==> src/rtl/score_bcd_accum.sv <==
// score_bcd_accum: BCD score accumulator with a double-buffered display.
// Adds ripple through a private working score, one digit per cycle, LSD first.
// The visible digits and high score are copied from the working score only
// during a one-cycle COMMIT that follows frame_start, so the score-draw stage
// never sees a half-finished add.
module score_bcd_accum #(
    parameter int DIGITS = 4
) (
    input  logic                  clk,
    input  logic                  rst,
    input  logic                  clear,
    input  logic                  add_valid,
    output logic                  add_ready,
    input  logic [7:0]            add_points,
    input  logic                  frame_start,
    output logic [DIGITS*4-1:0]   digits,
    output logic [DIGITS*4-1:0]   hiscore,
    output logic                  overflow
);

    localparam int SW = DIGITS * 4;
    localparam int IW = (DIGITS > 1) ? $clog2(DIGITS) : 1;
    localparam logic [IW-1:0] LAST_IDX = IW'(DIGITS - 1);
    localparam logic [SW-1:0] ALL_NINES = {DIGITS{4'h9}};

    localparam logic [1:0] S_IDLE   = 2'd0;
    localparam logic [1:0] S_ADD    = 2'd1;
    localparam logic [1:0] S_COMMIT = 2'd2;

    // Latched add request, already clamped to legal BCD.
    typedef struct packed {
        logic [3:0] tens;
        logic [3:0] units;
    } pts_t;

    logic [1:0]    state;
    logic [SW-1:0] work;
    logic [IW-1:0] idx;
    logic          carry;
    logic          pend;
    pts_t          pts;

    logic [3:0]    cur_nib;
    logic [3:0]    inc_nib;
    logic [4:0]    sum;
    logic [4:0]    sum_m10;
    logic          sum_gt9;
    logic [3:0]    res_nib;
    logic [SW-1:0] next_work;
    logic          last_digit;
    logic          accept;

    // Any nibble above 9 is not a digit; treat it as the largest digit.
    function automatic logic [3:0] clamp9(input logic [3:0] n);
        return (n > 4'd9) ? 4'd9 : n;
    endfunction

    // Ready only when idle, nothing waiting to commit, and not being cleared/reset.
    assign add_ready = (state == S_IDLE) && !pend && !clear && !rst;
    assign accept    = add_valid && add_ready;
    assign last_digit = (idx == LAST_IDX);

    // One BCD digit add per cycle at position idx, plus the rewritten working score.
    always_comb begin
        cur_nib = 4'd0;
        for (int k = 0; k < DIGITS; k++) begin
            if (idx == IW'(k)) cur_nib = work[k*4 +: 4];
        end
        if (idx == IW'(0))      inc_nib = pts.units;
        else if (idx == IW'(1)) inc_nib = pts.tens;
        else                    inc_nib = 4'd0;
        sum     = {1'b0, cur_nib} + {1'b0, inc_nib} + {4'd0, carry};
        sum_m10 = sum - 5'd10;
        sum_gt9 = (sum > 5'd9);
        res_nib = sum_gt9 ? sum_m10[3:0] : sum[3:0];
        next_work = work;
        for (int k = 0; k < DIGITS; k++) begin
            if (idx == IW'(k)) next_work[k*4 +: 4] = res_nib;
        end
    end

    // Control FSM and working score; rst beats clear, clear beats everything else.
    always_ff @(posedge clk) begin
        if (rst) begin
            state    <= S_IDLE;
            work     <= '0;
            idx      <= '0;
            carry    <= 1'b0;
            pend     <= 1'b0;
            overflow <= 1'b0;
            pts      <= '0;
        end else if (clear) begin
            state    <= S_IDLE;
            work     <= '0;
            idx      <= '0;
            carry    <= 1'b0;
            pend     <= 1'b0;
            overflow <= 1'b0;
        end else begin
            case (state)
                S_IDLE: begin
                    if (accept) begin
                        pts.tens  <= clamp9(add_points[7:4]);
                        pts.units <= clamp9(add_points[3:0]);
                        idx       <= '0;
                        carry     <= 1'b0;
                        state     <= S_ADD;
                        // A frame arriving with the accepted add is served after it.
                        pend      <= frame_start;
                    end else if (frame_start) begin
                        state <= S_COMMIT;
                    end
                end
                S_ADD: begin
                    work  <= next_work;
                    idx   <= idx + IW'(1);
                    carry <= sum_gt9;
                    if (last_digit) begin
                        // Carry out of the MSD: pin the score at all nines.
                        if (sum_gt9) begin
                            work     <= ALL_NINES;
                            overflow <= 1'b1;
                        end
                        state <= (pend || frame_start) ? S_COMMIT : S_IDLE;
                        pend  <= 1'b0;
                    end else if (frame_start) begin
                        pend <= 1'b1;
                    end
                end
                S_COMMIT: begin
                    // Extra frame_start pulses here fold into this commit.
                    state <= S_IDLE;
                end
                default: state <= S_IDLE;
            endcase
        end
    end

    // Display registers: refreshed from the working score only in COMMIT.
    always_ff @(posedge clk) begin
        if (rst) begin
            digits  <= '0;
            hiscore <= '0;
        end else if (!clear && state == S_COMMIT) begin
            digits <= work;
            // Packed BCD orders the same as its decimal value.
            if (work > hiscore) hiscore <= work;
        end
    end

endmodule

==> config.mk <==
export PLATFORM = ihp-sg13g2
export DESIGN_NAME = score_bcd_accum
export DESIGN_NICKNAME = d
export VERILOG_FILES = /design/src/rtl/score_bcd_accum.sv
export SDC_FILE = /design/constraint.sdc
export NUM_CORES = 1
export LEC_CHECK = 0
export ABC_AREA = 1
export BUFFER_PORTS_ARGS = -buffer_cell sg13g2_buf_4
export CORE_MARGIN = 24
export CORE_UTILIZATION = 58
export DETAILED_ROUTE_END_ITERATION = 10
export PLACE_DENSITY = 0.91
export SLEW_MARGIN = 20
export SYNTH_ARGS = -nofsm -noshare
export SYNTH_HDL_FRONTEND = slang
export SYNTH_SLANG_ARGS = --single-unit
export TNS_END_PERCENT = 10
==> constraint.sdc <==
create_clock -name clk -period 1.94 [get_ports clk]
set_input_delay 0.097 -clock clk [delete_from_list [all_inputs] [get_ports clk]]
set_output_delay 0.097 -clock clk [all_outputs]
set_load 0.005 [all_outputs]
==> metrics.md, run 1 <==
| Metric | Value |
|---|---|
| Outcome | `finished with violations` |
| Violated checks | `fanout limit` |
| Vias in the first global route | `3530` |
| Final TNS setup | `0 ns` |
| Initial core utilization | `61.73%` |
| Area of the die | `23220 um2` |
| Max-fanout violation count | `1` |
| DP Area | `7510 um2` |
| Most common cell in the synthesized netlist | `inv_1` |
| Worst min path class | `input port to flop` |
| Well-tap cell count | `0` |
| Post-route minimum period | `1.878 ns` |
| Synth Register Bits | `63` |
| Metal3 Use GR | `12.15%` |
| Initial DRC count | `369` |
| RSZ-0062 raised after global routing | `true` |
| CP Max Fanout | `7` |
| Antenna violations before repair | `0` |
| Clk slew on worst S/H paths | `0.03 ns` |
| Critical Path RT | `2.15 ns` |
| Max Root-Sink Buffers | `2` |
| Drt wl/cell | `22.23 um` |
| Post-DP HPWL | `10400 um` |
| CP arrival | `2.09 ns` |
| Core area | `10240 um2` |
| Lkg Pwr | `188.5 nW` |
| Critical Path Source Type | `flop` |
| # port buffers | `46` |
| Fin. max-slew vios | `0` |
| Largest net degree at the start of global routing | `17` |
| Hold Fails Final Rpt | `0` |
| Synth cell count leaders | `inv_1 (65), a21oi_1 (64), dfrbpq_1 (63), o21ai_1 (63), nand2_1 (58)` |
| TritonCTS Sinks | `63` |
| I/O pin total | `47` |
| CP Capture Type | `flop` |
| Final nets | `629` |
| Fraction of final layout cells sized beyond drive strength 1 | `15.12%` |
| GRT Total Usage | `7.940%` |
| CTS tree | `built` |
| Final Instance Area | `8245 um2` |
| Max incr delay on CP | `0.22 ns` |
| FMAX | `532.5 MHz` |
| Worst-path cell chain | `nor2_2, a22oi_1, nand2_1, a21oi_2, o21ai_1, nand2_1, nand2_1, nand2_2, nand2_1, inv_2, nand2_2, inv_2, nor2_2, buf_1, nor2_1, nand2_1, a21oi_1` |
| Root buffer cell | `buf_4` |
| GPL Wtd Cong | `0.5327` |
| Antenna viol nets, final | `0` |
| Period utilization | `96.80%` |
| Syn-to-layout area delta | `30.46%` |
| CP Class | `flop to flop` |
| Skew final | `0.007871 ns` |
| Post-synth top area share | `48.84%` |
| Cell row count | `26` |
| CP max stage cell | `dfrbpq_2` |
| First-pass GRT wire length | `21550 um` |
| Leading area contributor after synthesis | `dfrbpq_1` |
| Maximum vdd drop | `7.749 mV` |
| Grt total ovfl | `0` |
| Skew-Pair Late Insertion Delay | `0.33 ns` |
| Cell variety after synth | `26` |
| Die Ht | `152.4 um` |
| Pwr dens | `365.0 nW/um2` |
| Worst slew pin tran | `0.2833 ns` |
| Inserted Diodes | `0` |
| Netlist area before placement | `6320 um2` |
| Number of max-cap violations | `0` |
| Post-Syn Instances | `456` |
| Most used cell, CP | `nand2_1` |
| Post-synthesis sequential area ratio | `48.84%` |
| Final WL | `13670 um` |
| Vias/cell | `5.863` |
| Relative slew margins | `88.70%` |
| Drt first pass iters | `5` |
| Top FF cell, synth | `dfrbpq_1` |
| DRC Markers | `0` |
| Vias | `3606` |
| Setup Viol. Count Final | `0` |
| Inserted Clock Buffers | `17` |
| Metal4 usage | `0.2891%` |
| H-tree depth | `4` |
| Mean Syn Cell Area | `13.86 um2` |
| Metal2 usage | `20.27%` |
| Top cells by area, synth | `dfrbpq_1 (49%), a21oi_1 (9.2%), o21ai_1 (9.0%)` |
| Busiest grt layer | `Metal2` |
| Die X | `152.4 um` |
| Number of synthesis warnings | `1` |
==> critical path: cells and delay by family (launching register included) <==
kind                   cells  cell delay, ns
DFF                        1            0.22
AOI/OAI and AO/OA          4            0.49
buffers and inverters      3            0.20
and+or+nand+nor           10            0.84
==> report_power, final <==
group / internal (W) / total [W] / switching [W]
Clock: 0.000622 / 0.000975 / 0.000353
Combinational: 0.0000964 / 0.000216 / 0.000119
Sequential: 0.00180 / 0.00182 / 0.0000154
==> cells in the final DEF (no fill, tap or decap), drive strengths merged, types with 3 or more instances in the layout <==
cell type    Yosys  routed
xnor2            4       4
a22oi           13      13
dlygate4sd3      0      11
tiehi            1      63
o21ai           63      63
a221oi           4       4
a21oi           64      64
nor3             7       7
nor4             3       3
nor2b            4       4
buf             20     105
dfrbpq          63      63
nand3           20      20
and2             3       3
nor2            44      44
inv             69      70
nand2b           7       7
nand2           60      60
==> final timing paths <==
kind | start | end | slack [ns] | cells past startpoint
worst max register to register | idx[1] | work[6] | 0.06 | 17
worst min register to register | pts[7] | pts[7] | 0.29 | 2
worst max-delay path | idx[1] | work[6] | 0.06 | 17
worst min-delay path | clear | work[13] | 0.05 | 4
==> per-stage QoR <==
step           utilization (%)  setup slack [ns]  power [W]  hold slack, ns  cells
2_1_floorplan                -            0.3766   0.001944          0.2122    518
3_3_place_gp             73.36            0.1296   0.002018          0.2563    577
3_5_place_dp             73.36           0.01725   0.002026          0.2557    577
4_1_cts                  78.84           0.01084   0.003011         0.01349    605
5_1_grt                  80.54           -0.1092   0.003107         0.03322    615
6_report                 80.54           0.06210   0.003010         0.04860    615
==> sequential cells by signal, indices dropped and copies added, names as in the netlist <==
name      flops
idx           2
state         2
hiscore      16
pend          1
overflow      1
pts           8
work         16
carry         1
digits       16
==> metal layers <==
| metal | share of wire, % | wire length, um |
|---|---|---|
| Metal5 | 0.073 | 10 |
| Metal4 | 7.7 | 1046 |
| Metal3 | 42 | 5733 |
| Metal2 | 50 | 6880 |
==> what timing repair did <==
item                       4_1_cts  5_1_grt
gates resized for setup          0       21
setup endpoints to repair        0       32
hold endpoints to repair         9        3
hold buffers                    10        1
setup buffers                    0        9
==> final cells by class <==
type,instances,area [um2]
fill,387,1992
clock buffer,17,391.9
timing repair buffer,99,1174
sequential,63,3095
clock inverter,1,5.443
inverter,69,382.8
tie,63,457.2
multi-input combinational,303,2738
==> kinds of logic after synthesis <==
family	share of synthesized area, %
AND/OR/NAND/NOR	19.58
AO/OA/AOI/OAI	21.38
buffers and inverters	8.700
flip-flops	48.84
XOR/XNOR	1.378
other	0.1149
Power figures use the tool's default switching activity.
==> run 2, diff against run 1 <==
--- a/config.mk
+++ b/config.mk
@@ -7,10 +7,14 @@
 export LEC_CHECK = 0
 export ABC_AREA = 1
 export BUFFER_PORTS_ARGS = -buffer_cell sg13g2_buf_4
+export CELL_PAD_IN_SITES_DETAIL_PLACEMENT = 0
+export CELL_PAD_IN_SITES_GLOBAL_PLACEMENT = 1
 export CORE_MARGIN = 24
-export CORE_UTILIZATION = 58
+export CORE_UTILIZATION = 45
 export DETAILED_ROUTE_END_ITERATION = 10
+export GPL_TIMING_DRIVEN = 0
 export PLACE_DENSITY = 0.91
+export SETUP_SLACK_MARGIN = 0.3
 export SLEW_MARGIN = 20
 export SYNTH_ARGS = -nofsm -noshare
 export SYNTH_HDL_FRONTEND = slang
==> metrics.md, run 2 (synthesized netlist as in run 1, its figures left out) <==
| Metric | Value |
|---|---|
| Maximum vdd drop | `7.121 mV (-8.1%)` |
| Well-tap cell count | `0 (unchanged)` |
| First-pass GRT wire length | `22720 um (+5.4%)` |
| Initial DRC count | `254 (-31%)` |
| Root buffer cell | `buf_4` |
| Most common cell after layout, fill and taps aside | `inv_1` |
| Clk slew on worst S/H paths | `0.03 ns (about the same)` |
| Grt total ovfl | `0 (unchanged)` |
| Vias/cell | `5.652 (-3.6%)` |
| Syn-to-layout area delta | `35.49%` |
| Setup Viol. Count Final | `0 (unchanged)` |
| Final worst slack | `0.03847 ns (-0.02363 ns)` |
| Period utilization | `98.02% (+1.2 points)` |
| CP arrival | `2.11 ns (+0.02 ns)` |
| Area of the die | `27720 um2 (+19%)` |
| GPL Wtd Cong | `0.5038 (-5.4%)` |
| Most used cell, CP | `nor2_2` |
| # port buffers | `45 (-2.2%)` |
| H-tree depth | `4 (unchanged)` |
| CP Capture Type | `flop` |
| RSZ-0062 raised after global routing | `true` |
| Multi-input logic area | `2792 um2 (+2.0%)` |
| Largest net degree at the start of global routing | `17 (unchanged)` |
| Die X | `166.5 um (+9.3%)` |
| Cell family with most CP delay | `simple AND/OR/NAND/NOR gates` |
| Vias in the first global route | `3566 (+1.0%)` |
| Post-place setup slack | `-0.1485 ns (-0.1658 ns)` |
| Skew final | `0.007013 ns (-0.0008577 ns)` |
| Antenna violations before repair | `0 (unchanged)` |
| Skew-Pair Late Insertion Delay | `0.34 ns (about the same)` |
| Fin. max-slew vios | `0 (unchanged)` |
| Final WL | `14750 um (+7.9%)` |
| DRC Markers | `0 (unchanged)` |
| Post-DP HPWL | `11070 um (+6.4%)` |
| CP Buf/Inv Count | `8 (+5)` |
| Worst-path cell chain | `buf_8, inv_4, nor2_2, buf_2, buf_1, buf_1, a22oi_1, xnor2_1, nand2_1, nand3_1, nand3_1, nand2_2, inv_2, nor2_2, buf_8, buf_2, nor2_2, nand2_1, a21oi_1` |
| Max incr delay on CP | `0.19 ns (-0.03 ns)` |
| CTS tree | `built` |
| Max Root-Sink Buffers | `2 (unchanged)` |
| Max-fanout violation count | `1 (unchanged)` |
| Top Registers | `digits x16, hiscore x16, work x16` |
| Lkg Pwr | `353.3 nW (+87%)` |
| CP Class | `flop to flop` |
| Reg area | `3104 um2 (+0.29%)` |
| Post-route minimum period | `1.902 ns (+0.02363 ns)` |
| Most frequent cells in the layout | `inv_1 (66), o21ai_1 (63), tiehi (63)` |
| Inserted Clock Buffers | `17 (unchanged)` |
| Pwr dens | `354.9 nW/um2 (-2.8%)` |
| Final nets | `654 (+4.0%)` |
| Die Ht | `166.5 um (+9.3%)` |
| Outcome | `finished with violations` |
| Drt wl/cell | `23.05 um (+3.7%)` |
| Vias | `3617 (+0.31%)` |
| TritonCTS Sinks | `63 (unchanged)` |
| Number of max-cap violations | `0 (unchanged)` |
| Fillers | `703 (+82%)` |
| GRT Total Usage | `7.175% (-0.77 points)` |
| I/O pin total | `47 (unchanged)` |
| Core area | `13390 um2 (+31%)` |
| Initial core utilization | `47.20% (-15 points)` |
| Hold Fails Final Rpt | `0 (unchanged)` |
| Relative slew margins | `91.49% (+2.8 points)` |
| FMAX | `525.9 MHz (-1.2%)` |
| Fraction of final layout cells sized beyond drive strength 1 | `19.38% (+4.3 points)` |
| Worst min path class | `input port to flop` |
| Violated checks | `fanout limit` |
| Drt first pass iters | `4 (-1)` |
| Worst slew pin tran | `0.2134 ns (-0.06995 ns)` |
| Layout Utilization | `63.94% (-17 points)` |
| Critical Path Source Type | `flop` |
| Cell row count | `30 (+15%)` |
| Inserted Diodes | `0 (unchanged)` |
| CP max stage cell | `dfrbpq_1` |
| Antenna viol nets, final | `0 (unchanged)` |
| CP Max Fanout | `8 (+1)` |
| Critical Path RT | `2.15 ns (about the same)` |
[run 2: area by class of cell]
type / count / area share (%)
Tie cell: 63 / 5.340
Inverter: 69 / 4.641
Clock buffer: 17 / 4.577
Multi-Input combinational cell: 303 / 32.61
Buffer: 20 / 1.992
Timing Repair Buffer: 104 / 14.52
Clock inverter: 1 / 0.06357
Sequential cell: 63 / 36.26
[run 2: path summary, 6_finish.rpt]
| check | start | cells past startpoint | endpoint | slack [ns] |
|---|---|---|---|---|
| setup / recovery | idx[0] | 19 | work[10] | 0.04 |
| hold / removal | rst | 2 | pts[1] | 0.01 |
| setup reg to reg | idx[0] | 19 | work[10] | 0.04 |
| hold reg to reg | overflow | 2 | overflow | 0.29 |
[run 2: power breakdown]
group / total (W) / internal, W / switching [W]
Clock: 0.000997 / 0.000622 / 0.000374
Sequential: 0.00182 / 0.00180 / 0.0000147
Combinational: 0.000223 / 0.000101 / 0.000122
[run 2: stage by stage]
stage                     TNS, ns  cell area [um2]  instances  hold slack [ns]  power (W)
after global routing      -0.9118             8562        640         0.006766   0.003148
after global placement          0             7423        563           0.2761   0.002021
after CTS                       0             8301        625         0.006384   0.003049
after detailed placement   -1.228             7561        582           0.2786   0.002031
after floorplan                 0             6770        518           0.2122   0.001944
final                           0             8562        640          0.01102   0.003039
[run 2: routing by layer]
metal	routed length, um	vias to the layer above	global-route usage [%]	share of wire (%)
Metal5	0	-	0	0
Metal4	948	0	0.2393	6.4
Metal3	6266	150	11.14	42
Metal2	7537	1607	18.13	51
Metal1	-	1860	-	-
[run 2: what timing repair did]
action                                  in CTS  in global routing
resized for setup                           20                 37
setup buffers                               16                 13
pin swaps                                   11                 23
hold buffers                                 9                  2
hold endpoints to repair                     9                  2
endpoints found under the setup margin      34                 34
[run 2: worst reg2reg max path, stage delays in order, from the launching register on]
cell and delay, ns:
dfrbpq_1 0.19, buf_8 0.08, inv_4 0.03, nor2_2 0.11, buf_2 0.12, buf_1 0.07, buf_1 0.07, a22oi_1 0.08
xnor2_1 0.17, nand2_1 0.13, nand3_1 0.08, nand3_1 0.14, nand2_2 0.07, inv_2 0.04, nor2_2 0.08, buf_8 0.11
buf_2 0.08, nor2_2 0.03, nand2_1 0.04, a21oi_1 0.06
==> run 3, diff against run 2 <==
--- a/config.mk
+++ b/config.mk
@@ -7,10 +7,10 @@
 export LEC_CHECK = 0
 export ABC_AREA = 1
 export BUFFER_PORTS_ARGS = -buffer_cell sg13g2_buf_4
-export CELL_PAD_IN_SITES_DETAIL_PLACEMENT = 0
-export CELL_PAD_IN_SITES_GLOBAL_PLACEMENT = 1
+export CELL_PAD_IN_SITES_DETAIL_PLACEMENT = 2
+export CELL_PAD_IN_SITES_GLOBAL_PLACEMENT = 2
 export CORE_MARGIN = 24
-export CORE_UTILIZATION = 45
+export CORE_UTILIZATION = 37
 export DETAILED_ROUTE_END_ITERATION = 10
 export GPL_TIMING_DRIVEN = 0
 export PLACE_DENSITY = 0.91
==> metrics.md, run 3 (synthesized netlist as in run 1, its figures left out) <==
| Metric | Value |
|---|---|
| Skew-Pair Late Insertion Delay | `0.35 ns (about the same)` |
| Outcome | `finished with violations` |
| Skew final | `0.009661 ns (+0.002648 ns)` |
| DRC Markers | `0 (unchanged)` |
| Root buffer cell | `buf_4` |
| Lkg Pwr | `504.3 nW (+43%)` |
| Hold Fails Final Rpt | `0 (unchanged)` |
| FMAX | `431.4 MHz (-18%)` |
| Number of max-cap violations | `0 (unchanged)` |
| RSZ-0062 raised after global routing | `true` |
| Drt first pass iters | `4 (unchanged)` |
| Post-place setup slack | `-0.2733 ns (-0.1248 ns)` |
| Inserted Clock Buffers | `17 (unchanged)` |
| Max Root-Sink Buffers | `2 (unchanged)` |
| Final WL | `26690 um (+81%)` |
| DP Area | `7561 um2 (unchanged)` |
| Violated checks | `fanout limit, setup timing` |
| Setup Viol. Count Final | `18 (+18)` |
| WHS Path Cells | `2 (unchanged)` |
| Worst reg-to-reg setup slack | `-0.38 ns (-0.42 ns)` |
| Metal4 WL | `2447 um (+160%)` |
| Worst min path class | `input port to flop` |
| Top sig layer | `Metal5` |
| Syn-to-layout area delta | `42.15%` |
| TritonCTS Sinks | `63 (unchanged)` |
| Antenna viol nets, final | `0 (unchanged)` |
| Top Registers | `digits x16, hiscore x16, work x16` |
| I/O pin total | `47 (unchanged)` |
| Vias in the first global route | `4249 (+19%)` |
| Initial core utilization | `38.80% (-8.4 points)` |
| Final TNS setup | `-5.095 ns (-5.095 ns)` |
| CP Class | `flop to flop` |
| Antenna violations before repair | `0 (unchanged)` |
| Fin. max-slew vios | `0 (unchanged)` |
| Final nets | `683 (+4.4%)` |
| Final Instance Area | `8983 um2 (+4.9%)` |
| Pwr dens | `353.5 nW/um2 (-0.41%)` |
| Fraction of final layout cells sized beyond drive strength 1 | `22.57% (+3.2 points)` |
| Initial DRC count | `404 (+59%)` |
| Die X | `178.7 um (+7.3%)` |
| Most frequent cells in the layout | `buf_1 (74), o21ai_1 (63), tiehi (63)` |
| Critical Path RT | `2.15 ns (about the same)` |
| Routed length on Metal2 | `14780 um (+96%)` |
| Most common cell after layout, fill and taps aside | `buf_1` |
| # port buffers | `45 (unchanged)` |
| Area of the die | `31930 um2 (+15%)` |
| Cell row count | `33 (+10%)` |
| GRT Total Usage | `9.927% (+2.8 points)` |
| CP Capture Type | `flop` |
| CTS tree | `built` |
| Final worst slack | `-0.3778 ns (-0.4163 ns)` |
| Drt wl/cell | `39.89 um (+73%)` |
| Clk slew on worst S/H paths | `0.04 ns (about the same)` |
| First-pass GRT wire length | `34220 um (+51%)` |
| GPL Wtd Cong | `0.4767 (-5.4%)` |
| H-tree depth | `4 (unchanged)` |
| Core area | `16290 um2 (+22%)` |
| Period utilization | `119.5% (+21 points)` |
| Post-route minimum period | `2.318 ns (+0.4163 ns)` |
| Reg2Reg Launch Point | `idx[1]` |
| Critical Path Source Type | `flop` |
| Hold_ws | `0.01674 ns (+0.005722 ns)` |
| Vias/cell | `6.682 (+18%)` |
| R2R Path End | `work[10]` |
| Hold Path Origin | `rst` |
| Worst slew pin tran | `0.2760 ns (+0.06263 ns)` |
| CP Max Fanout | `8 (unchanged)` |
| Well-tap cell count | `0 (unchanged)` |
| Grt total ovfl | `0 (unchanged)` |
| Die Ht | `178.7 um (+7.3%)` |
| Largest net degree at the start of global routing | `17 (unchanged)` |
| Maximum vdd drop | `8.304 mV (+17%)` |
| Vias | `4470 (+24%)` |
| Relative slew margins | `88.99% (-2.5 points)` |
| CP arrival | `2.53 ns (+0.42 ns)` |
| Inserted Diodes | `0 (unchanged)` |
| Routed wl Metal3 | `9429 um (+50%)` |
| Post-DP HPWL | `13690 um (+24%)` |
| Fillers | `1030 (+47%)` |
| Layout Utilization | `55.16% (-8.8 points)` |
| Max-fanout violation count | `1 (unchanged)` |
| WHS Endpoint | `pts[2]` |
| R2R cell count | `17 (-2)` |
-- run 3: layout make-up --
class | instances | area (um2) | share of cell area (%)
clock inverters | 1 | 5.443 | 0.06059
inverters | 69 | 408.2 | 4.545
tie cells | 63 | 457.2 | 5.090
repair buffers | 133 | 1560 | 17.37
flip-flops and latches | 63 | 3117 | 34.70
multi-input cells | 303 | 2834 | 31.55
clock buffers | 17 | 391.9 | 4.363
plain buffers | 20 | 208.7 | 2.323
-- run 3: timing repair --
action,CTS,global route
hold buffers,7,4
setup buffers,39,19
hold endpoints to repair,7,3
gates resized for setup,60,35
setup endpoints to repair,34,34
pin swaps,16,24
-- run 3: report_power, final --
group	internal, W	switching [W]
Combinational	0.000120	0.000175
Sequential	0.00180	0.0000201
Clock	0.000624	0.000432
Total	0.00255	0.000627
-- run 3: through the flow --
step,std cells,power [W]
floorplan,518,0.001944
global placement,563,0.002027
detailed placement,582,0.002043
CTS,646,0.003099
global route,669,0.003265
finish,669,0.003175
-- run 3: layer usage --
metal	GRT usage (%)	up-vias
Metal1	-	1932
Metal4	0.4979	7
Metal2	28.43	2244
Metal3	12.70	287
Metal5	0	-
-- run 3: critical path: stages (launching register included) --
cell and delay, ns:
dfrbpq_2 0.26, inv_1 0.10, nor2_1 0.12, buf_2 0.13, buf_4 0.13, nand2_1 0.06
nand3_1 0.08, xnor2_1 0.21, nand2_2 0.14, nand3_1 0.12, nand3_1 0.20, nand2_2 0.11
buf_1 0.10, nand2_2 0.09, nand2_2 0.07, nand3_1 0.12, nand2_1 0.08, a21oi_2 0.06
-- run 3: worst max-delay path by stage --
stage / to / depth (start not counted) / start
after floorplan: work[0] / 15 / idx[1]
after global placement: hiscore[7] / 14 / work[15]
after detailed placement: work[4] / 17 / idx[0]
after CTS: work[4] / 16 / idx[0]
after global routing: work[10] / 18 / idx[0]
final: work[10] / 17 / idx[1]
